**src/rtl/fb_burst_seq.sv**
```systemverilog
// fb_burst_seq: burst sequencer behind the 2-client round-robin arbiter.
// Latches the granted client's descriptor, issues one memory beat per
// accepted cycle, routes read returns back to the owner, pulses done, then
// holds until the owner drops its request so the arbiter can rotate.
// Optional build macro FB_SEQ_STATS_EN adds per-client beat counters and a
// stall counter (saturating, 32 bit).
//
// state   | meaning
// --------+-------------------------------------------------------------
// S_IDLE  | waiting for a grant that matches a live request
// S_LOAD  | descriptor latched, one cycle before the first command
// S_BURST | mem_valid high, one beat per handshake
// S_DRAIN | read burst fully issued, waiting for outstanding returns
// S_DONE  | one-cycle done pulse to the owner
// S_HOLD  | waiting for the owner to drop its request
module fb_burst_seq #(
  parameter int AW = 20,
  parameter int DW = 16,
  parameter int LW = 8
) (
  input  logic          i_clk,
  input  logic          i_reset,
  input  logic [1:0]    i_request,
  input  logic [1:0]    i_grant,
  input  logic [AW-1:0] i_req_addr0,
  input  logic [AW-1:0] i_req_addr1,
  input  logic [LW-1:0] i_req_len0,
  input  logic [LW-1:0] i_req_len1,
  input  logic          i_req_we0,
  input  logic          i_req_we1,
  input  logic [DW-1:0] i_wr_data0,
  input  logic [DW-1:0] i_wr_data1,
  output logic [1:0]    o_wr_ack,
  output logic [DW-1:0] o_rd_data,
  output logic [1:0]    o_rd_valid,
  output logic [1:0]    o_done,
  output logic          o_mem_valid,
  input  logic          i_mem_ready,
  output logic [AW-1:0] o_mem_addr,
  output logic          o_mem_we,
  output logic [DW-1:0] o_mem_wdata,
  input  logic          i_mem_rvalid,
  input  logic [DW-1:0] i_mem_rdata
`ifdef FB_SEQ_STATS_EN
  ,
  output logic [31:0]   o_stat_beats0,
  output logic [31:0]   o_stat_beats1,
  output logic [31:0]   o_stat_stall
`endif
);

  typedef enum logic [2:0] {
    S_IDLE, S_LOAD, S_BURST, S_DRAIN, S_DONE, S_HOLD
  } state_t;

  localparam logic [LW-1:0] ONE = LW'(1);

  state_t        r_state, w_next;
  logic          r_owner;
  logic [AW-1:0] r_addr;
  logic [LW-1:0] r_len;
  logic [LW-1:0] r_beat;
  logic [LW-1:0] r_outst;
  logic          r_we;

  logic [1:0]    w_gnt;
  logic [1:0]    w_own_oh;
  logic [LW-1:0] w_sel_len;
  logic          w_hs;
  logic          w_rd_issue;
  logic          w_ret;
  logic          w_last;

  assign w_gnt      = i_grant & i_request;
  assign w_own_oh   = r_owner ? 2'b10 : 2'b01;
  assign w_sel_len  = w_gnt[0] ? i_req_len0 : i_req_len1;
  assign w_hs       = (r_state == S_BURST) && i_mem_ready;
  assign w_rd_issue = w_hs && !r_we;
  // Returns only count while a read is outstanding; stray ones (e.g. after
  // a reset abort) are dropped here.
  assign w_ret      = i_mem_rvalid && (r_outst != '0);
  assign w_last     = (r_beat == r_len - ONE);

  // State register.
  always_ff @(posedge i_clk) begin
    if (!i_reset) r_state <= S_IDLE;
    else          r_state <= w_next;
  end

  // Next-state decode.
  always_comb begin
    w_next = r_state;
    case (r_state)
      S_IDLE:  if (w_gnt != 2'b00) w_next = S_LOAD;
      S_LOAD:  w_next = S_BURST;
      S_BURST: if (w_hs && w_last) w_next = r_we ? S_DONE : S_DRAIN;
      S_DRAIN: if (r_outst == '0) w_next = S_DONE;
      S_DONE:  w_next = S_HOLD;
      S_HOLD:  if (!i_request[r_owner]) w_next = S_IDLE;
      default: w_next = S_IDLE;
    endcase
  end

  // Outputs; command fields are gated to zero outside BURST.
  always_comb begin
    o_mem_valid = 1'b0;
    o_mem_addr  = '0;
    o_mem_we    = 1'b0;
    o_mem_wdata = '0;
    o_wr_ack    = 2'b00;
    o_rd_valid  = 2'b00;
    o_rd_data   = '0;
    o_done      = 2'b00;
    if (r_state == S_BURST) begin
      o_mem_valid = 1'b1;
      o_mem_addr  = r_addr + AW'(r_beat);
      o_mem_we    = r_we;
      if (r_we) o_mem_wdata = r_owner ? i_wr_data1 : i_wr_data0;
    end
    if (w_hs && r_we) o_wr_ack = w_own_oh;
    if (w_ret) begin
      o_rd_valid = w_own_oh;
      o_rd_data  = i_mem_rdata;
    end
    if (r_state == S_DONE) o_done = w_own_oh;
  end

  // Descriptor latch, beat counter and outstanding-read counter.
  always_ff @(posedge i_clk) begin
    if (!i_reset) begin
      r_owner <= 1'b0;
      r_addr  <= '0;
      r_len   <= '0;
      r_we    <= 1'b0;
      r_beat  <= '0;
      r_outst <= '0;
    end else begin
      if (r_state == S_IDLE && w_gnt != 2'b00) begin
        r_owner <= ~w_gnt[0];
        r_addr  <= w_gnt[0] ? i_req_addr0 : i_req_addr1;
        r_len   <= (w_sel_len == '0) ? ONE : w_sel_len;
        r_we    <= w_gnt[0] ? i_req_we0 : i_req_we1;
        r_beat  <= '0;
      end
      if (w_hs) r_beat <= r_beat + ONE;
      case ({w_rd_issue, w_ret})
        2'b10:   r_outst <= r_outst + ONE;
        2'b01:   r_outst <= r_outst - ONE;
        default: r_outst <= r_outst;
      endcase
    end
  end

`ifndef SYNTHESIS
  // Flag memory returns that arrive with nothing outstanding.
  always_ff @(posedge i_clk) begin
    if (i_reset && i_mem_rvalid && r_outst == '0)
      $display("fb_burst_seq: unexpected mem_rvalid ignored, no read outstanding (t=%0t)", $time);
  end
`endif

`ifdef FB_SEQ_STATS_EN
  logic [31:0] r_stat_beats0, r_stat_beats1, r_stat_stall;

  // Saturating activity counters.
  always_ff @(posedge i_clk) begin
    if (!i_reset) begin
      r_stat_beats0 <= '0;
      r_stat_beats1 <= '0;
      r_stat_stall  <= '0;
    end else begin
      if (w_hs && !r_owner && r_stat_beats0 != '1) r_stat_beats0 <= r_stat_beats0 + 32'd1;
      if (w_hs &&  r_owner && r_stat_beats1 != '1) r_stat_beats1 <= r_stat_beats1 + 32'd1;
      if (r_state == S_BURST && !i_mem_ready && r_stat_stall != '1)
        r_stat_stall <= r_stat_stall + 32'd1;
    end
  end

  assign o_stat_beats0 = r_stat_beats0;
  assign o_stat_beats1 = r_stat_beats1;
  assign o_stat_stall  = r_stat_stall;
`endif

endmodule

```
**config.mk**
```make
export PLATFORM = asap7
export DESIGN_NAME = fb_burst_seq
export DESIGN_NICKNAME = d
export VERILOG_FILES = /design/src/rtl/fb_burst_seq.sv
export SDC_FILE = /design/constraint.sdc
export NUM_CORES = 1
export LEC_CHECK = 0
export ABC_AREA = 0
export BUFFER_PORTS_ARGS = -buffer_cell BUFx2_ASAP7_75t_R
export CAP_MARGIN = 20
export CORE_MARGIN = 0.75
export CORE_UTILIZATION = 30
export CORNER = WC
export CTS_CLUSTER_DIAMETER = 15
export DETAILED_ROUTE_END_ITERATION = 10
export HOLD_SLACK_MARGIN = 5.0
export SYNTH_ARGS = -nofsm -noshare
export SYNTH_HDL_FRONTEND = slang
export SYNTH_SLANG_ARGS = --single-unit
```
**constraint.sdc**
```tcl
# times in ps, capacitances in fF
create_clock -name i_clk -period 1950 [get_ports i_clk]
set_input_delay 585 -clock i_clk [delete_from_list [all_inputs] [get_ports i_clk]]
set_output_delay 585 -clock i_clk [all_outputs]
set_load 3 [all_outputs]
```
==> results of run 1 <==
[kinds of logic after synthesis]
logic type | after synthesis | synth area share
buffers and inverters | 105 | 0.107
adders and majority gates | 10 | 0.0226
and+or+nand+nor | 237 | 0.337
DFF | 49 | 0.221
xor gates and xnor gates | 28 | 0.0696
AOI/OAI and AO/OA | 151 | 0.243
[synthesized netlist by cell type (3+ instances only)]
cell type / number
AND2x2: 78
AO21x1: 76
BUFx2: 74
AND3x1: 50
DFFHQNx1: 49
NAND2x1: 38
OA211x2: 32
INVx1: 28
XNOR2x2: 19
OA21x2: 16
OR3x1: 16
NOR2x1: 14
AND4x1: 10
OAI21x1: 9
XOR2x2: 9
MAJx2: 8
OR2x2: 8
OR4x1: 7
AOI21x1: 5
OR5x1: 5
NOR3x1: 4
BUFx3: 3
NAND3x1: 3
[per-layer routing]
metal	vias up	part of all wire	wire, um
M7	-	0	0
M6	0	0.00064	1
M5	2	0.022	34
M4	40	0.12	186
M3	273	0.43	671
M2	2774	0.43	668
M1	2183	-	-
[state kept, by name, summed over array words and instances, names as in the netlist]
name,count
r_addr,20
r_beat,8
r_len,8
r_outst,8
r_state,3
r_owner,1
r_we,1
[worst max-delay path: stages]
cell and delay [ps]:
BUFx2 23, OA31x2 86, AND2x2 49, BUFx2 36
[worst max-delay path by stage]
stage | start | to | slack [ps]
after floorplan | i_mem_rvalid | o_rd_data[10] | 595
after global placement | i_mem_rvalid | o_rd_valid[1] | 584
after detailed placement | i_mem_rvalid | o_rd_valid[0] | 583
after CTS | i_mem_rvalid | o_rd_valid[0] | 583
after global routing | i_mem_rvalid | o_rd_valid[0] | 576
final | i_mem_rvalid | o_rd_valid[0] | 584
[through the flow]
stage	setup slack (ps)	hold WS [ps]	util
2_1_floorplan	595	120	-
6_report	584	130	0.357
4_1_cts	583	131	0.357
3_3_place_gp	584	129	0.351
5_1_grt	576	133	0.357
3_5_place_dp	583	130	0.351
[final cells by class]
| cell class | instances | area [um2] |
|---|---|---|
| clock buffers | 7 | 1.06 |
| clock inverters | 1 | 0.0729 |
| fillers | 1100 | 137 |
| inverters | 28 | 1.22 |
| multi-input cells | 426 | 43.4 |
| flip-flops and latches | 49 | 14.3 |
| well taps | 108 | 3.15 |
| repair buffers | 177 | 12.9 |
[power breakdown]
group | leakage, nW | switching [mW] | internal [mW]
clock network | 21.1 | 0.00813 | 0.00856
logic | 830 | 0.0360 | 0.0422
registers | 133 | 0.0112 | 0.0344
total | 984 | 0.0554 | 0.0851
==> metrics.txt, run 1 <==
M2 GRT Util 0.173; # rows 54; layout cell share with drive strength beyond 1 0.528; count of pins over their slew limit 0; Setup TNS 0 ps; via count 5272; Design Area, Final 76.1 um2; # DRC 0; Yosys top cell area share 0.221; MaxCap Viol Count 0; first-pass GRT wire length 2470 um; GRT Resource Usage Total 0.0716; gate count of the mapped netlist 580; unique cell type count in the Yosys netlist 35; Die Y 16.2 um; clock buffer depth 2; CP arrival 781 ps; worst hold path depth 2; worst hold path class reg2reg; r2r setup slk 1300 ps; Pre-Repair DR Iteration Count 3; R2R cell count 10; final WL 1560 um; yosys warns 1; register area share after synthesis 0.221; total clock buffers created by CTS 5; syn_nets 696; VDD IR-drop max 0.447 mV; CTS tree done; fin crit share 0.701; number of global-route vias before repair 4946; initial DRC count 135; unrepaired setup endpoints after global routing false; final cell count without fillers 796; M4 Track Usage GR 0.0327; CP endpoint kind output pin; crit path kind in2out; Clk Latency, worst-skew pair 87 ps; # setup viols final 0; fin crit period 1366 ps; Final HPWL DP 1210 um; Post-DP Area 75.0 um2; Worst Min Path Start r_outst[3]$_SDFFE_PN0P_; pin count of the biggest net entering global routing 46; P&R area growth vs syn 17.9%; RePlAce Congestion 0.552; Final Hold Viols 0; Tightest Pin Transition 218 ps; # diodes 0; core footprint 213 um2; Ports 174; fmax 732 MHz; Final nets 803; Avg Cell Area, Syn 0.111 um2; ranking of synthesized cells by area DFFHQNx1 22%, AND2x2 11%, AO21x1 10%; Die Width 16.2 um; placed insts 788; Global Route M3 Usage 0.130; Leakage 984 nW; commonest non-fill, non-tap cell in the layout BUFx2; CP startpoint kind input port; hold endpoint r_outst[3]$_SDFFE_PN0P_; setup bufs post-CTS 0; grt peak-use layer M2; commonest cells after routing, fill and taps aside 177 x BUFx2, 78 x AND2x2, 76 x AO21x1, 50 x AND3x1, 49 x DFFHQNx1; CTS Hold Bufs 0; Starting Density 0.303; Routed Antenna Nets 0; WL/cell 1.96 um; die area 261 um2; Mapped Area 64.6 um2; synthesized flop and latch total 49; headroom to the max-slew limit 0.318; pwr dens 1860 nW/um2; total power 0.141 mW; run status completed; R2R Path End r_outst[6]$_SDFFE_PN0P_; RR Startpoint r_state[2]$_SDFFE_PN0P_; cell taking the most area after synthesis DFFHQNx1; H-tree depth 2; I/O Buffers 173; CTS root buf BUFx4; Crit path required time 1365 ps; CP max FO 23; Remaining Overflow, GRT 0; clock sinks 49; DR vias/cell 6.62; Clk pin slew, worst setup/hold paths 44 ps; share of synthesized registers carrying an async set or reset 0; ys flop type DFFHQNx1; clk_skew 5.47 ps; post-cts resize count 0
No activity file was read; power rests on OpenSTA's default activity.
==> run 2: changes to the inputs <==
clock period = 1423 ps   (was 1950 ps; I/O delays follow)
==> run 2 against run 1 <==
Sequential power increased by 37%. Combinational power increased by 37%. Cell count decreased by 0.25%. Largest power group unchanged.
==> metrics.txt, run 2 (synthesis gave the netlist of run 1 again) <==
run status completed; via count 5292 (+0.38%); fin crit share 0.794; Biggest register r_addr; fin crit period 1129 ps; Worst path most repeated cell MAJx2; Post-DP Area 74.9 um2 (about the same); Final nets 802 (-0.12%); Starting Density 0.303 (unchanged); CP max stage cell DFFHQNx1; Die Width 16.2 um (unchanged); count of pins over their slew limit 0 (unchanged); final WL 1570 um (+0.70%); WL M2 677 um (+1.3%); CP max FO 7 (-70%); CTS tree done; core footprint 213 um2 (unchanged); Remaining Overflow, GRT 0 (unchanged); Worst Min Path Start r_len[7]$_SDFFE_PN0P_; CTS root buf BUFx4; pwr dens 2480 nW/um2 (+33%); Clk Latency, worst-skew pair 87 ps (about the same); wire length on M3 680 um (+1.3%); total clock buffers created by CTS 5 (unchanged); # DRC 0 (unchanged); initial DRC count 75 (-44%); RR Startpoint r_state[0]$_SDFFE_PN0P_; max reg flops 20 (unchanged); worst hold path class reg2reg; Design Area, Final 75.6 um2 (-0.67%); die area 261 um2 (unchanged); Routed Antenna Nets 0 (unchanged); WL/cell 1.98 um (+0.96%); Crit path required time 996 ps (-369 ps); CP endpoint kind output pin; DR vias/cell 6.66 (+0.63%); GRT Resource Usage Total 0.0716 (about the same); CP arrival 702 ps (-79 ps); setup bufs post-CTS 0 (unchanged); CP cell instances INVx1 -> FAx1 -> MAJx2 -> OA221x2 -> OA31x2 -> MAJx2 -> OR5x1 -> NAND2x1 -> AND3x1 -> BUFx2; Setup TNS 0 ps (unchanged); crit path kind reg2out; r2r setup slk 775 ps (-524 ps); clk_skew 7.22 ps (+1.75 ps); MaxCap Viol Count 0 (unchanged); unrepaired setup endpoints after global routing false; Final Hold Viols 0 (unchanged); CP startpoint kind register; Tightest Pin Transition 222 ps (+3.31 ps); hold endpoint r_len[7]$_SDFFE_PN0P_; Hold WS 131 ps (+1.39 ps); VDD IR-drop max 0.631 mV (+41%); number of global-route vias before repair 4877 (-1.4%); post-cts resize count 0 (unchanged); CTS Hold Bufs 0 (unchanged); commonest cells after routing, fill and taps aside 176 x BUFx2, 78 x AND2x2, 76 x AO21x1, 50 x AND3x1, 49 x DFFHQNx1; H-tree depth 2 (unchanged); Final HPWL DP 1210 um (-0.23%); headroom to the max-slew limit 0.308 (-0.0103); Ports 174 (unchanged); RePlAce Congestion 0.551 (-0.25%); Pre-Repair DR Iteration Count 5 (+2); # rows 54 (unchanged); P&R area growth vs syn 17.1%; clock sinks 49 (unchanged); I/O Buffers 173 (unchanged); first-pass GRT wire length 2440 um (-1.0%); Die Y 16.2 um (unchanged); worst hold path depth 2 (unchanged); R2R cell count 10 (unchanged); Clk pin slew, worst setup/hold paths 44 ps (about the same); pin count of the biggest net entering global routing 44 (-4.3%); # diodes 0 (unchanged); R2R Path End r_outst[6]$_SDFFE_PN0P_; commonest non-fill, non-tap cell in the layout BUFx2; clock buffer depth 2 (unchanged); fmax 886 MHz; # setup viols final 0 (unchanged); CP peak stage delay 117 ps (+31 ps); Leakage 973 nW (-1.1%); M4 routed WL 178 um (-4.3%); utilization after layout 0.354 (-0.00239); layout cell share with drive strength beyond 1 0.526 (-0.00138)
## run 2: changes by cell type in the layout (fill, tap and decap cells not counted)
cell	before	now
BUFx3	0	1
BUFx2	177	176
BUFx24	1	0
INVx5	0	1
INVx3	1	0
BUFx4f	1	0
## run 2: worst max-delay path by stage
stage | start | to | slack, ps | cells after the start
CTS | r_beat[1]$_SDFFE_PN0P_ | o_mem_addr[12] | 291 | 10
global placement | i_mem_rvalid | o_rd_valid[1] | 374 | 4
floorplan | i_mem_rvalid | o_rd_data[10] | 384 | 4
global route | r_beat[1]$_SDFFE_PN0P_ | o_mem_addr[12] | 273 | 10
finish | r_beat[1]$_SDFFE_PN0P_ | o_mem_addr[12] | 294 | 10
detailed placement | i_mem_rvalid | o_rd_valid[0] | 371 | 4
## run 2: report_power, final
group          total [mW]  switching, mW  internal, mW
registers          0.0625         0.0152        0.0472
clock network      0.0167         0.0108       0.00591
logic               0.108         0.0496        0.0577
## run 2: critical path, delay by kind of cell (launching register included)
kind	cells	cell delay [ps]
simple gates	3	146
fa+ha+maj	3	164
flops	1	117
compound gates	2	98
buf+inv	2	88
## run 2: layout make-up
cell class	instances	area [um2]
repair buffers	176	12.8
clock inverters	1	0.102
flip-flops and latches	49	14.3
fillers	1089	138
well taps	108	3.15
clock buffers	6	0.583
inverters	28	1.22
multi-input cells	426	43.4
## run 2: per-stage QoR
step	setup WS, ps	total power, mW	cells
global route	273	0.196	794
floorplan	384	0.162	580
global placement	374	0.172	787
finish	294	0.187	794
CTS	291	0.188	794
detailed placement	371	0.172	787
## run 2: metal layers
layer,track usage,vias up,part of all wire
M7,0,-,0
M6,0,0,0
M5,0.0178,0,0.024
M4,0.0303,38,0.11
M3,0.131,296,0.43
M2,0.172,2778,0.43
M1,-,2180,-
